File: config.mk
export PLATFORM = asap7
export DESIGN_NAME = jetpack_physics
export DESIGN_NICKNAME = d
export VERILOG_FILES = /design/src/rtl/jetpack_physics.sv
export SDC_FILE = /design/constraint.sdc
export NUM_CORES = 1
export LEC_CHECK = 0
export BUFFER_PORTS_ARGS = -buffer_cell BUFx2_ASAP7_75t_R
export CAP_MARGIN = 25
export CORE_MARGIN = 2.5
export CORE_UTILIZATION = 65
export CORNER = BC
export DETAILED_ROUTE_END_ITERATION = 6
export PLACE_DENSITY = 0.88
export SYNTH_ARGS = -nofsm -noshare
export SYNTH_HDL_FRONTEND = slang
export SYNTH_SLANG_ARGS = --single-unit
File: constraint.sdc
# times in ps, capacitances in fF
create_clock -name clk -period 1100 [get_ports clk]
set_clock_uncertainty 20 [all_clocks]
set_input_delay 165 -clock clk [delete_from_list [all_inputs] [get_ports clk]]
set_output_delay 165 -clock clk [all_outputs]
set_load 2 [all_outputs]
File: src/rtl/jetpack_physics.sv
// jetpack_physics: vertical-motion engine for the player sprite.
// Optional rebound on ceiling clamp: define JETPACK_CEIL_BOUNCE_EN.
module jetpack_physics #(
    parameter int TICK_W   = 8,
    parameter int TICK_DIV = 256,
    parameter int Y_W      = 9,
    parameter int Y_MIN    = 4,
    parameter int Y_MAX    = 420,
    parameter int Y_START  = 419,
    parameter int V_W      = 5,
    parameter int V_UP_MAX = 6,
    parameter int V_DN_MAX = 8,
    parameter int THRUST   = 2,
    parameter int GRAVITY  = 1
) (
    input  logic                  clk,
    input  logic                  reset,
    input  logic                  thrust_in,
    input  logic [1:0]            game_state,
    output logic [Y_W-1:0]        y_pos,
    output logic signed [V_W-1:0] vel,
    output logic [1:0]            phase,
    output logic                  grounded,
    output logic                  ceil_hit,
    output logic                  step
);

    // Signed working width: wide enough that y + v never wraps.
    localparam int SW = ((Y_W > V_W) ? Y_W : V_W) + 2;

    typedef enum logic [1:0] {
        IDLE     = 2'd0,
        RISING   = 2'd1,
        FALLING  = 2'd2,
        GROUNDED = 2'd3
    } phase_e;

    localparam logic [TICK_W-1:0]    CNT_LAST = TICK_W'(TICK_DIV - 1);
    localparam logic [Y_W-1:0]       Y_START_V = Y_W'(Y_START);
    localparam logic [Y_W-1:0]       Y_MIN_V = Y_W'(Y_MIN);
    localparam logic [Y_W-1:0]       Y_MAX_V = Y_W'(Y_MAX);
    localparam logic signed [SW-1:0] S_THRUST = SW'(THRUST);
    localparam logic signed [SW-1:0] S_GRAV = SW'(GRAVITY);
    localparam logic signed [SW-1:0] S_UP = SW'(-V_UP_MAX);
    localparam logic signed [SW-1:0] S_DN = SW'(V_DN_MAX);
    localparam logic signed [SW-1:0] S_YMIN = SW'(Y_MIN);
    localparam logic signed [SW-1:0] S_YMAX = SW'(Y_MAX);

    phase_e                phase_q, phase_d;
    logic [Y_W-1:0]        y_q, y_d;
    logic signed [V_W-1:0] vel_q, vel_d;
    logic [TICK_W-1:0]     cnt_q, cnt_d;
    logic                  ceil_q, ceil_d;
    logic                  step_q, step_d;

    logic                  run;
    logic                  tick;
    logic signed [SW-1:0]  v_ext;
    logic signed [SW-1:0]  v_nx;
    logic signed [SW-1:0]  y_nx;

    // State register with synchronous reset.
    always_ff @(posedge clk) begin
        if (reset) begin
            phase_q <= IDLE;
            y_q     <= Y_START_V;
            vel_q   <= '0;
            cnt_q   <= '0;
            ceil_q  <= 1'b0;
            step_q  <= 1'b0;
        end else begin
            phase_q <= phase_d;
            y_q     <= y_d;
            vel_q   <= vel_d;
            cnt_q   <= cnt_d;
            ceil_q  <= ceil_d;
            step_q  <= step_d;
        end
    end

    // Next-state: tick divider, velocity/position integration, clamping.
    always_comb begin
        run  = (game_state == 2'b01);
        tick = (cnt_q == CNT_LAST);

        v_ext = $signed({{(SW - V_W){vel_q[V_W-1]}}, vel_q});
        if (thrust_in) begin
            v_nx = v_ext - S_THRUST;
            if (v_nx < S_UP) v_nx = S_UP;
        end else begin
            v_nx = v_ext + S_GRAV;
            if (v_nx > S_DN) v_nx = S_DN;
        end
        y_nx = $signed({{(SW - Y_W){1'b0}}, y_q}) + v_nx;

        phase_d = phase_q;
        y_d     = y_q;
        vel_d   = vel_q;
        cnt_d   = tick ? '0 : cnt_q + 1'b1;
        ceil_d  = 1'b0;
        step_d  = 1'b0;

        if (!run) begin
            phase_d = IDLE;
            y_d     = Y_START_V;
            vel_d   = '0;
            cnt_d   = '0;
        end else if (phase_q == IDLE) begin
            phase_d = FALLING;
        end else if (tick) begin
            step_d = 1'b1;
            if (y_nx >= S_YMAX) begin
                y_d     = Y_MAX_V;
                vel_d   = '0;
                phase_d = GROUNDED;
            end else if (y_nx <= S_YMIN) begin
                y_d    = Y_MIN_V;
                ceil_d = 1'b1;
`ifdef JETPACK_CEIL_BOUNCE_EN
                vel_d   = V_W'(1);
                phase_d = FALLING;
`else
                vel_d   = '0;
                phase_d = thrust_in ? RISING : FALLING;
`endif
            end else begin
                y_d     = y_nx[Y_W-1:0];
                vel_d   = v_nx[V_W-1:0];
                phase_d = v_nx[SW-1] ? RISING : FALLING;
            end
        end
    end

    // Outputs straight from registered state.
    always_comb begin
        y_pos    = y_q;
        vel      = vel_q;
        phase    = phase_q;
        grounded = (phase_q == GROUNDED);
        ceil_hit = ceil_q;
        step     = step_q;
    end

endmodule

# Word-level counts from Yosys, hierarchy flattened
# Cells that the tools add are included.
# totals
reg_bits,26
elab_cells,43
# classes
add_sub_neg,4
n_lt_le_gt_ge,4
n_eq_ne,3
n_mux,15
bitwise,3
reduce_logical,7
# op_table
operator,n
two-way mux 11 bit,3
two-way mux 9 bit,2
two-way mux 2 bit,6
adder 10 x 11 -> 11 bit,1
">= comparator 11 x 10 -> 1 bit, second input constant",1
"less-or-equal comparator 11 x 4 -> 1 bit, second input constant",1
two-way mux 5 bit,2
"adder 8 x 1 -> 8 bit, second input constant",1
"== test 8 bit, second input constant",1
"adder 5 x 2 -> 6 bit, second input constant",1
"greater-than comparator 6 x 5 -> 1 bit, second input constant",1
"< comparator 6 x 4 -> 1 bit, second input constant",1
OR reduction 3 bit,2
"subtractor 5 x 3 -> 6 bit, second input constant",1
OR reduction 5 bit,1
inverter 1 bit,3
"== test 2 x 1 -> 1 bit, second input constant",1
"== test 2 bit, second input constant",1
logical NOT 2 bit,1
two-way mux 1 bit,2
AND reduction 2 bit,1
nonzero test 2 bit,1
OR reduction 2 bit,1

# Logic depth before layout (Yosys ltp)
# Gate-level depths: netlist (run 1).
# logic_depth
word_depth,10
mapped_depth,19
mapped_depth_nobuf,16

# Worst setup path after synthesis (run 1)
# OpenSTA, ideal clock, no wires.
# synth_path
path_type,input -> register
start,input thrust_in
end,"register vel_q[2], in the netlist vel[2]"
setup_time_ps,12.8
arrival_time_ps,541.7
required_time_ps,1067.2
slack_ps,525.5
stages,19
path_buffers,3
cell_sequence,BUFx6f -> INVx1 -> AND2x2 -> AO21x1 -> OR2x2 -> BUFx2 -> FAx1 -> INVx1 -> OR5x1 -> OA211x2 -> OA21x2 -> XNOR2x2 -> AND4x1 -> OA31x2 -> AOI221x1 -> OR4x2 -> OR2x2 -> BUFx6f -> OAI22x1
# synth_between
elab_chain_cells,5
word_cells_on_any_way,6
# synth_lines
item,line_no,source
"start, declared",18,"input logic thrust_in,"
two-way mux 11 bit *,87,if (thrust_in) begin
adder 10 x 11 -> 11 bit,94,"y_nx = $signed({{(SW - Y_W){1'b0}}, y_q}) + v_nx;"
less-or-equal comparator 11 x 4 -> 1 bit,116,end else if (y_nx <= S_YMIN) begin
two-way mux 5 bit,116,
two-way mux 5 bit *,112,if (y_nx >= S_YMAX) begin
"end signal, assigned",74,vel_q <= vel_d;
"end, declared",51,"logic signed [V_W-1:0] vel_q, vel_d;"
# Every way passes the cells marked *; elsewhere a longest branch is shown, timed or not.
# A chain may end at the register's enable or synchronous reset.

# Worst setup path after layout (run 1)
# layout_path
start,input thrust_in
end,"register vel_q[4], in the netlist vel[4]"
# The elaborated chain is that of the path after synthesis.

==> results of run 1 <==
## worst max-delay path, stage by stage
cell,delay (ps)
BUFx2,23
INVx1,20
AND2x2,19
AO21x1,19
OR2x2,23
FAx1,24
INVx1,12
OR5x1,26
OA211x2,33
OA21x2,22
XNOR2x2,22
AND4x1,23
OA31x2,20
AOI221x1,22
OR4x2,42
OR2x2,29
OAI22x1,15
## layout make-up
class | count | area [sq um] | area share [%]
Multi-Input combinational cell | 196 | 22.0 | 64.4
Sequential cell | 26 | 7.58 | 22.2
Timing Repair Buffer | 23 | 1.68 | 4.91
Tap cell | 50 | 1.46 | 4.27
Inverter | 24 | 1.09 | 3.20
Clock buffer | 4 | 0.335 | 0.982
## per-stage QoR
step	cell area, sq um	utilization, %	cells	total power, mW	setup WS, ps
detailed placement	33.8	70.8	319	0.0503	508
global route	34.1	71.5	323	0.0673	532
CTS	34.1	71.5	323	0.0657	544
finish	34.1	71.5	323	0.0659	541
floorplan	33.0	-	265	0.0495	526
global placement	33.8	70.8	319	0.0502	513
## cell usage in the layout, fill, tap and decap left out, types with 6 or more instances in the layout
cell / synthesis / routed
XNOR2x2: 8 / 8
INVx1: 21 / 21
AOI21x1: 8 / 8
OA21x2: 14 / 14
NAND2x1: 21 / 21
AND2x2: 11 / 11
AND3x1: 20 / 20
BUFx2: 3 / 26
DFFHQNx1: 26 / 26
AO21x1: 17 / 17
OAI21x1: 7 / 7
OAI22x1: 7 / 7
OR2x2: 7 / 7
NOR2x1: 6 / 6
OA211x2: 10 / 10
AND4x1: 6 / 6
OR3x1: 11 / 11
## power by group through the flow
stage	clock network, mW	logic, mW	registers, mW
floorplan	0	0.0123	0.0371
global placement	0	0.0131	0.0371
detailed placement	0	0.0132	0.0371
CTS	0.0168	0.0132	0.0357
global route	0.0178	0.0137	0.0358
finish	0.0169	0.0132	0.0357
## cells by family after synthesis
logic type                 Yosys count  synth area share (%)
and+or+nand+nor                    105                  30.8
AOI/OAI and AO/OA                   77                  29.2
buffers and inverters               43                  10.4
DFF                                 26                  23.0
xor gates and xnor gates            10                  4.86
adders and majority gates            4                  1.81
## worst paths after layout
check / endpoint / start / cells after the start / slack [ps]
setup / recovery: vel[4] / thrust_in / 17 / 541
hold reg to reg: cnt_q[7] / cnt_q[7] / 2 / 26
setup reg to reg: vel[3] / vel[1] / 16 / 630
hold / removal: cnt_q[7] / cnt_q[7] / 2 / 26
## state kept, by name (all words and copies together), names as in the netlist
name	cells
cnt_q	8
vel	5
ceil_hit	1
y_pos	9
step	1
phase	2
## routing by layer
layer | wire [um] | share of wire (%) | GRT usage (%) | vias to the layer above
M1 | - | - | - | 958
M7 | 0 | 0 | 0 | -
M3 | 300 | 49 | 9.83 | 122
M5 | 15 | 2.5 | 0.709 | 0
M6 | 0 | 0 | 0 | 0
M2 | 236 | 39 | 11.1 | 1302
M4 | 56 | 9.2 | 1.76 | 16
==> impl_metrics.csv, run 1 <==
group,metric,value,unit
clocking,clock_latency,39,ps
final_layout,area_growth,3.45,%
status,status,"finished, final reports clean",
critical_path,cp-end-kind,"flip-flop",
die,ios,24,
sta,fmax,1790,MHz
synthesis,ys_dominant_reg_cell,"DFFHQNx1",
sta,fin_crit,559,ps
sta,setup_viol,0,
global_route,grt_max_degree,15,
sta,max_slew_margin,72.9,%
die,std_cell_rows,25,
synthesis,synth_fp_nets,271,
synthesis,synth_area_per_cell,0.125,sq um
synthesis,synth_top_area_cell,"DFFHQNx1",
global_route,gr-total-overflow,0,
critical_path,worstPathArrival,564,ps
synthesis,synth.area.top_cells,"DFFHQNx1 (23%), NAND2x1 (5.6%), AND3x1 (5.3%)",
sta,slew_violations,0,
critical_path,crit_type,"primary input to flip-flop",
placed_design,portBuffers,23,
die,initial_utilization,69.1,%
sta,worst_slew_pin_slew,86.7,ps
clocking,htreeDepth,1,
die,dieArea,147,sq um
power,power.leakage,22.0,nW
die,core,47.7,sq um
final_layout,fillers,266,
power,seqPwrFrac,54.3,%
placed_design,gp_congestion,0.524,
drt,drt-wirelength-per-cell,1.88,um
drt,via_per_inst,7.42,
critical_path,crit_fanout,12,
die,die_h,12.1,um
drt,drt-initial-drc-count,46,
synthesis,synthCells,265,
global_route,grt_pass1_wl,999,um
hold_path,hp-class,"flip-flop to flip-flop",
global_route,grt.total_usage,4.87,%
sta,rsz0062_at_grt,"false",
sta,hold_viol,0,
power,ir_drop,0.000611,V
power,swShare,27.6,%
synthesis,ys_ff_latch,26,
final_layout,diodes,0,
clocking,clock-sinks,26,
clocking,cts.reportedPaths.clkPinSlew,30,ps
die,fp.dieW,12.1,um
synthesis,yosys_warnings,1,
global_route,grt_pass1_vias,2191,
power,switchingPower,0.0182,mW
clocking,cts_root_buf,"BUFx2",
power,combPwrFrac,20.1,%
final_layout,drive_gt1_share,38.1,%
clocking,cts_tree,"built",
drt,drt-total-wl,608,um
placed_design,dp_hpwl,478,um
power,power_frac_clock,25.7,%
synthesis,synth.distinct_cells,42,
clocking,clk_path_buf_depth,2,
synthesis,syn_area,33.0,sq um
flow_run,cap_viol_max_count,0,
critical_path,cp.required,1105,ps
drt,antenna_left,0,
sta,finalSetupTns,0,ps
drt,vias,2398,
drt,firstDrtPassIters,4,
critical_path,critPathLaunchType,"primary input",
sta,fin_crit_sh,50.8,%
clocking,cts_setup_buffers,0,
synthesis,yosysTopAreaCellShare,23.0,%
synthesis,ys_seq_area_share,23.0,%
synthesis,netlist_top_cells_count,"DFFHQNx1 (26), INVx1 (21), NAND2x1 (21), AND3x1 (20), AO21x1 (17)",
clocking,ctsResizeCount,0,
power,p_int,0.0477,mW
power,pwr_density_cell,1930,nW/um^2
clocking,cts_buffers,3,
clocking,hold_buffers,0,
final_layout,finalNetCount,280,
sta,fin_hold_ws,26.4,ps
synthesis,async_flop_share,0,%
drt,drc,0,
synthesis,post-synth-top-count-cell,"DFFHQNx1",
Power figures use the tool's default switching activity.
==> inputs of run 2 (changes only) <==
Settings changed: ABC_AREA from default to 1, CORE_UTILIZATION 65 to 60, PLACE_DENSITY 0.88 to 0.82.
Clock period 1100 ps to 550 ps, I/O delays scaled along.
==> run 2 against run 1 <==
  * Wire length decreased by 2.6%
  * Setup slack got worse by 390 ps
  * Design area increased by 1.8%
  * Combinational power increased to 2.7 times the previous value
  * Die area increased by 2.8%
  * Non-clock buffer count unchanged
  * Sequential power increased by 100%
  * Cell count increased by 11%
  * Core utilization decreased by 3.1 points
  * Largest power group unchanged
==> impl_metrics.csv, run 2 <==
group,metric,value,unit
sta,hold_viol,0,
clocking,cts_root_buf,"BUFx2",
die,die_h,12.3,um
final_layout,fillers,308,
synthesis,synth_simple_gate_area_share,30.9,%
critical_path,cp-end-kind,"flip-flop",
critical_path,crit_fanout,7,
clocking,cts_buffers,3,
synthesis,synth.area.top_cells,"DFFHQNx1 (24%), NAND2x1 (10%), AOI21x1 (8.4%)",
critical_path,r2r_start,"vel[2]",
drt,via_per_inst,6.29,
synthesis,synth_area_per_cell,0.112,sq um
synthesis,async_flop_share,0,%
global_route,grt_max_degree,16,
final_layout,largest_reg_flops,9,
critical_path,critPathLaunchType,"flip-flop",
final_layout,drive_gt1_share,23.0,%
synthesis,post-synth-top-count-cell,"INVx1",
die,initial_utilization,62.9,%
clocking,clk_path_buf_depth,2,
critical_path,reg2reg_slack,147,ps
clocking,ctsResizeCount,0,
critical_path,critPathLaunch,"vel[2]",
synthesis,syn_area,31.9,sq um
clocking,cts.reportedPaths.clkPinSlew,34,ps
sta,setup_viol,0,
global_route,gr-total-overflow,0,
die,fp.dieW,12.3,um
drt,drt-total-wl,592,um
sta,rsz0062_at_grt,"false",
die,std_cell_rows,26,
critical_path,endpoint,"y_pos[3]",
final_layout,finalNetCount,312,
drt,antenna_left,0,
placed_design,dp_hpwl,482,um
global_route,grt_pass1_vias,2152,
hold_path,hp-class,"flip-flop to flip-flop",
synthesis,synth_fp_nets,290,
critical_path,crit_type,"flip-flop to flip-flop",
critical_path,r2r_end,"y_pos[3]",
die,dieArea,151,sq um
global_route,grt_use_m3,9.34,%
sta,fin_crit_sh,73.3,%
power,power.total,0.139,mW
synthesis,synth_compound_area_share,26.0,%
power,power.leakage,22.3,nW
power,pwr_density_cell,4010,nW/um^2
global_route,busiest_layer,"M2",
final_layout,final_common_cell,"INVx1",
sta,fin_crit,403,ps
drt,drt-wirelength-per-cell,1.66,um
synthesis,ys_seq_area_share,23.7,%
sta,max_slew_margin,71.2,%
synthesis,yosys_warnings,1,
critical_path,r2r_cells,18,
clocking,cts_setup_buffers,0,
clocking,hold_buffers,0,
synthesis,synth_xor_area_share,8.58,%
placed_design,gp_congestion,0.564,
drt,drt-initial-drc-count,39,
die,ios,24,
global_route,grt_use_m4,2.01,%
clocking,clock-sinks,26,
clocking,cts_tree,"built",
drt,vias,2245,
clocking,htreeDepth,1,
clocking,clock_latency,38,ps
synthesis,synth_comb_area_leader,"simple AND/OR/NAND/NOR gates",
sta,fmax,2480,MHz
sta,finalSetupTns,0,ps
global_route,grt.total_usage,4.95,%
synthesis,synth.distinct_cells,26,
final_layout,area_growth,8.81,%
power,ir_drop,0.00103,V
critical_path,worstPathArrival,409,ps
synthesis,synthCells,284,
synthesis,yosysTopAreaCellShare,23.7,%
drt,drc,0,
synthesis,ys_dominant_reg_cell,"DFFHQNx1",
flow_run,cap_viol_max_count,0,
final_layout,final_cell_mix,"INVx1 (51), NAND2x1 (38), NOR2x1 (28), DFFHQNx1 (26), BUFx2 (26)",
global_route,grt_pass1_wl,994,um
placed_design,place_ws,122,ps
status,status,"finished, final reports clean",
die,core,50.8,sq um
synthesis,netlist_top_cells_count,"INVx1 (51), NAND2x1 (38), NOR2x1 (28), DFFHQNx1 (26)",
drt,firstDrtPassIters,3,
sta,slew_violations,0,
global_route,m2_usage,11.5,%
critical_path,cp.required,556,ps
synthesis,yosys.area_share.adder,0.639,%
sta,worst_slew_pin_slew,92.1,ps
final_layout,diodes,0,
synthesis,ys_ff_latch,26,
placed_design,portBuffers,23,
sta,fin_ws,147,ps
synthesis,synth_top_area_cell,"DFFHQNx1",
[run 2: changes by cell type after synthesis, moves of 9 or more]
| cell | delta |
|---|---|
| NOR2x1 | +22 |
| INVx1 | +30 |
| NAND2x1 | +17 |
| XOR2x2 | +9 |
| OA211x2 | -10 |
| AOI21x1 | +15 |
| NAND3x1 | +9 |
| OAI21x1 | +16 |
| OR3x1 | -11 |
[run 2: worst max-delay path: stages (launching register included)]
cell,delay [ps]
DFFHQNx1,68
OAI21x1,21
NAND2x1,17
AO21x1,24
NOR2x1,18
INVx1,14
FAx1,15
INVx1,15
NOR2x1,14
OAI21x1,15
XNOR2x2,31
INVx1,9
NOR2x1,9
NAND2x1,15
OAI21x1,17
NAND2x1,25
AND2x4,24
NAND2x1,9
AOI21x1,9
[run 2: power breakdown]
group	switching [mW]	internal (mW)	total, mW
registers	0.000297	0.0711	0.0714
logic	0.0226	0.0134	0.0361
clock network	0.0231	0.00862	0.0317
[run 2: layout make-up]
cell class | count | area [sq um] | share of cell area [%]
Multi-Input combinational cell | 196 | 21.1 | 60.7
Sequential cell | 26 | 7.58 | 21.8
Inverter | 56 | 2.58 | 7.42
Timing Repair Buffer | 23 | 1.68 | 4.82
Tap cell | 52 | 1.52 | 4.36
Clock inverter | 1 | 0.0729 | 0.210
Clock buffer | 3 | 0.219 | 0.629
[run 2: logic make-up (layout without fill, tap and decap cells)]
family,Yosys count,after routing
adder cells (fa/ha/maj),1,1
AO/OA/AOI/OAI,78,78
flip-flops,26,26
AND/OR/NAND/NOR,100,100
buffers and inverters,62,83
XOR/XNOR,17,17
[run 2: through the flow]
| step | instances | utilization (%) | hold WS, ps | instance area [sq um] |
|---|---|---|---|---|
| floorplan | 284 | - | 20.9 | 31.9 |
| detailed placement | 353 | 67.9 | 21.8 | 34.5 |
| global route | 357 | 68.4 | 24.9 | 34.8 |
| finish | 357 | 68.4 | 24.4 | 34.8 |
| CTS | 357 | 68.4 | 23.9 | 34.8 |
| global placement | 353 | 67.9 | 22.2 | 34.5 |
[run 2: worst min-delay path by stage]
| stage | startpoint | end | cells past startpoint |
|---|---|---|---|
| floorplan | cnt_q[2] | cnt_q[2] | 1 |
| global placement | cnt_q[2] | cnt_q[2] | 1 |
| detailed placement | cnt_q[2] | cnt_q[2] | 1 |
| CTS | cnt_q[2] | cnt_q[2] | 1 |
| global route | cnt_q[2] | cnt_q[2] | 1 |
| finish | cnt_q[2] | cnt_q[2] | 1 |
[run 2: layer usage]
layer | up-vias | part of all wire, % | wire [um]
M1 | 927 | - | -
M2 | 1191 | 42 | 247
M3 | 114 | 46 | 270
M4 | 13 | 10 | 61
M5 | 0 | 2.2 | 13
M6 | 0 | 0 | 0
M7 | - | 0 | 0
==> inputs of run 3 (changes only) <==
Settings changed: CORE_UTILIZATION 60 to 54, PLACE_DENSITY 0.82 to 0.78.
Clock period 550 ps to 370 ps, I/O delays scaled along.
==> run 3 against run 2 <==
  * Via count rose by 1.8%
  * Clock power is 59% higher
  * Wire length is 0.51% higher
  * Design area increased by 8.4%
  * First-iteration DRC count fell by 38%
  * Cell count is 8.7% higher
  * Sequential power is 48% higher
  * Combinational power is 72% higher
  * Critical path type unchanged
  * Highest routed layer unchanged
==> impl_metrics.csv, run 3 (synthesized netlist as in run 2, its figures left out) <==
group,metric,value,unit
status,status,"finished, final reports clean",
sta,worst_slew_pin_slew,72.8,ps
final_layout,area_growth,17.9,%
sta,fin_crit,360,ps
drt,drt-total-wl,595,um
drt,via_per_inst,5.89,
critical_path,crit_fanout,7,
final_layout,diodes,0,
final_layout,largest_reg_flops,9,
critical_path,slowest_delay,63,ps
die,dieArea,161,sq um
sta,fin_ws,9.72,ps
power,pwr_density_cell,5810,nW/um^2
die,core,55.5,sq um
final_layout,multi_input_area,21.2,sq um
clocking,cts.reportedPaths.clkPinSlew,34,ps
critical_path,crit_chain,"XOR2x2, AND2x2, NOR2x2, FAx1, INVx1, NOR2x1, AND3x1, NOR2x1, XOR2x2, OAI21x1, NAND2x1, NAND2x2, NAND2x2, AND2x4, NAND2x1, AOI21x1",
drt,wl_m4,52,um
critical_path,cp.required,377,ps
drt,drc,0,
placed_design,dp_hpwl,494,um
clocking,clock-sinks,26,
drt,antenna_left,0,
final_layout,final_common_cell,"INVx1",
global_route,grt_max_degree,15,
drt,vias,2286,
final_layout,seq_area,7.63,sq um
hold_path,hp-class,"flip-flop to flip-flop",
die,ios,24,
sta,fmax,2780,MHz
clocking,clock_latency,38,ps
die,fp.dieW,12.7,um
sta,finalSetupTns,0,ps
critical_path,worstPathArrival,368,ps
global_route,grt_pass1_vias,2240,
global_route,grt.total_usage,4.49,%
drt,wl_m2,251,um
drt,wl_m3,276,um
clocking,cts_tree,"built",
clocking,htreeDepth,1,
final_layout,final_cell_mix,"INVx1 (51), NAND2x1 (37), NOR2x1 (28), BUFx2 (26), BUFx3 (26)",
clocking,cts_root_buf,"BUFx2",
die,die_h,12.7,um
critical_path,slowest_stage,"DFFHQNx2",
final_layout,drive_gt1_share,30.8,%
final_layout,finalNetCount,341,
flow_run,cap_viol_max_count,0,
critical_path,critPathLaunchType,"flip-flop",
die,initial_utilization,57.6,%
power,power.leakage,25.8,nW
placed_design,portBuffers,23,
final_layout,finalInstanceArea,37.7,sq um
clocking,cts_buffers,3,
placed_design,place_ws,0.181,ps
global_route,grt_pass1_wl,987,um
placed_design,placedCellCount,374,
critical_path,cp-end-kind,"flip-flop",
critical_path,crit_type,"flip-flop to flip-flop",
drt,drt-initial-drc-count,24,
global_route,gr-total-overflow,0,
sta,slew_violations,0,
sta,setup_viol,0,
drt,drt-wirelength-per-cell,1.53,um
sta,hold_viol,0,
sta,fin_crit_sh,97.4,%
final_layout,fillers,317,
placed_design,postPlaceCellArea,36.4,sq um
clocking,clk_path_buf_depth,2,
critical_path,cp_num_buf_inv,1,
power,power.total,0.219,mW
critical_path,crit_family,"simple AND/OR/NAND/NOR gates",
final_layout,stdcell_count,388,
drt,firstDrtPassIters,2,
power,ir_drop,0.00167,V
placed_design,gp_congestion,0.551,
sta,max_slew_margin,77.2,%
die,std_cell_rows,27,
==> run 3: metal layers <==
layer	vias to the layer above	share of wire, %	GRT usage (%)
M7	-	0	0
M6	0	0	0
M5	0	2.4	1.17
M4	13	8.7	1.42
M3	93	46	8.78
M2	1195	42	10.3
M1	985	-	-
==> run 3: timing repair <==
item	CTS	global route
setup endpoints to repair	0	10
gates resized for setup	0	3
hold buffers	0	0
setup buffers	0	10
==> run 3: worst paths after layout <==
path | startpoint | to | slack [ps] | cells past startpoint
setup / recovery | vel[1] | vel[0] | 10 | 16
hold / removal | cnt_q[2] | cnt_q[2] | 24 | 1
setup reg to reg | vel[1] | vel[0] | 10 | 16
hold reg to reg | cnt_q[2] | cnt_q[2] | 24 | 1
==> run 3: final cells by class <==
type | instances | area share (%)
Multi-Input combinational cell | 196 | 56.2
Inverter | 56 | 6.85
Sequential cell | 26 | 20.2
Timing Repair Buffer | 52 | 11.6
Tap cell | 54 | 4.18
Clock buffer | 4 | 0.890
==> run 3: report_power, final <==
part	internal [mW]	switching, mW
clock network	0.0176	0.0328
logic	0.0269	0.0353
registers	0.106	0.000426
==> run 3: through the flow <==
stage	hold slack, ps	utilization, %
after floorplan	20.9	-
after global placement	22.2	65.5
after detailed placement	21.9	65.5
after CTS	23.9	66.1
after global routing	25.3	67.9
final	23.6	67.9
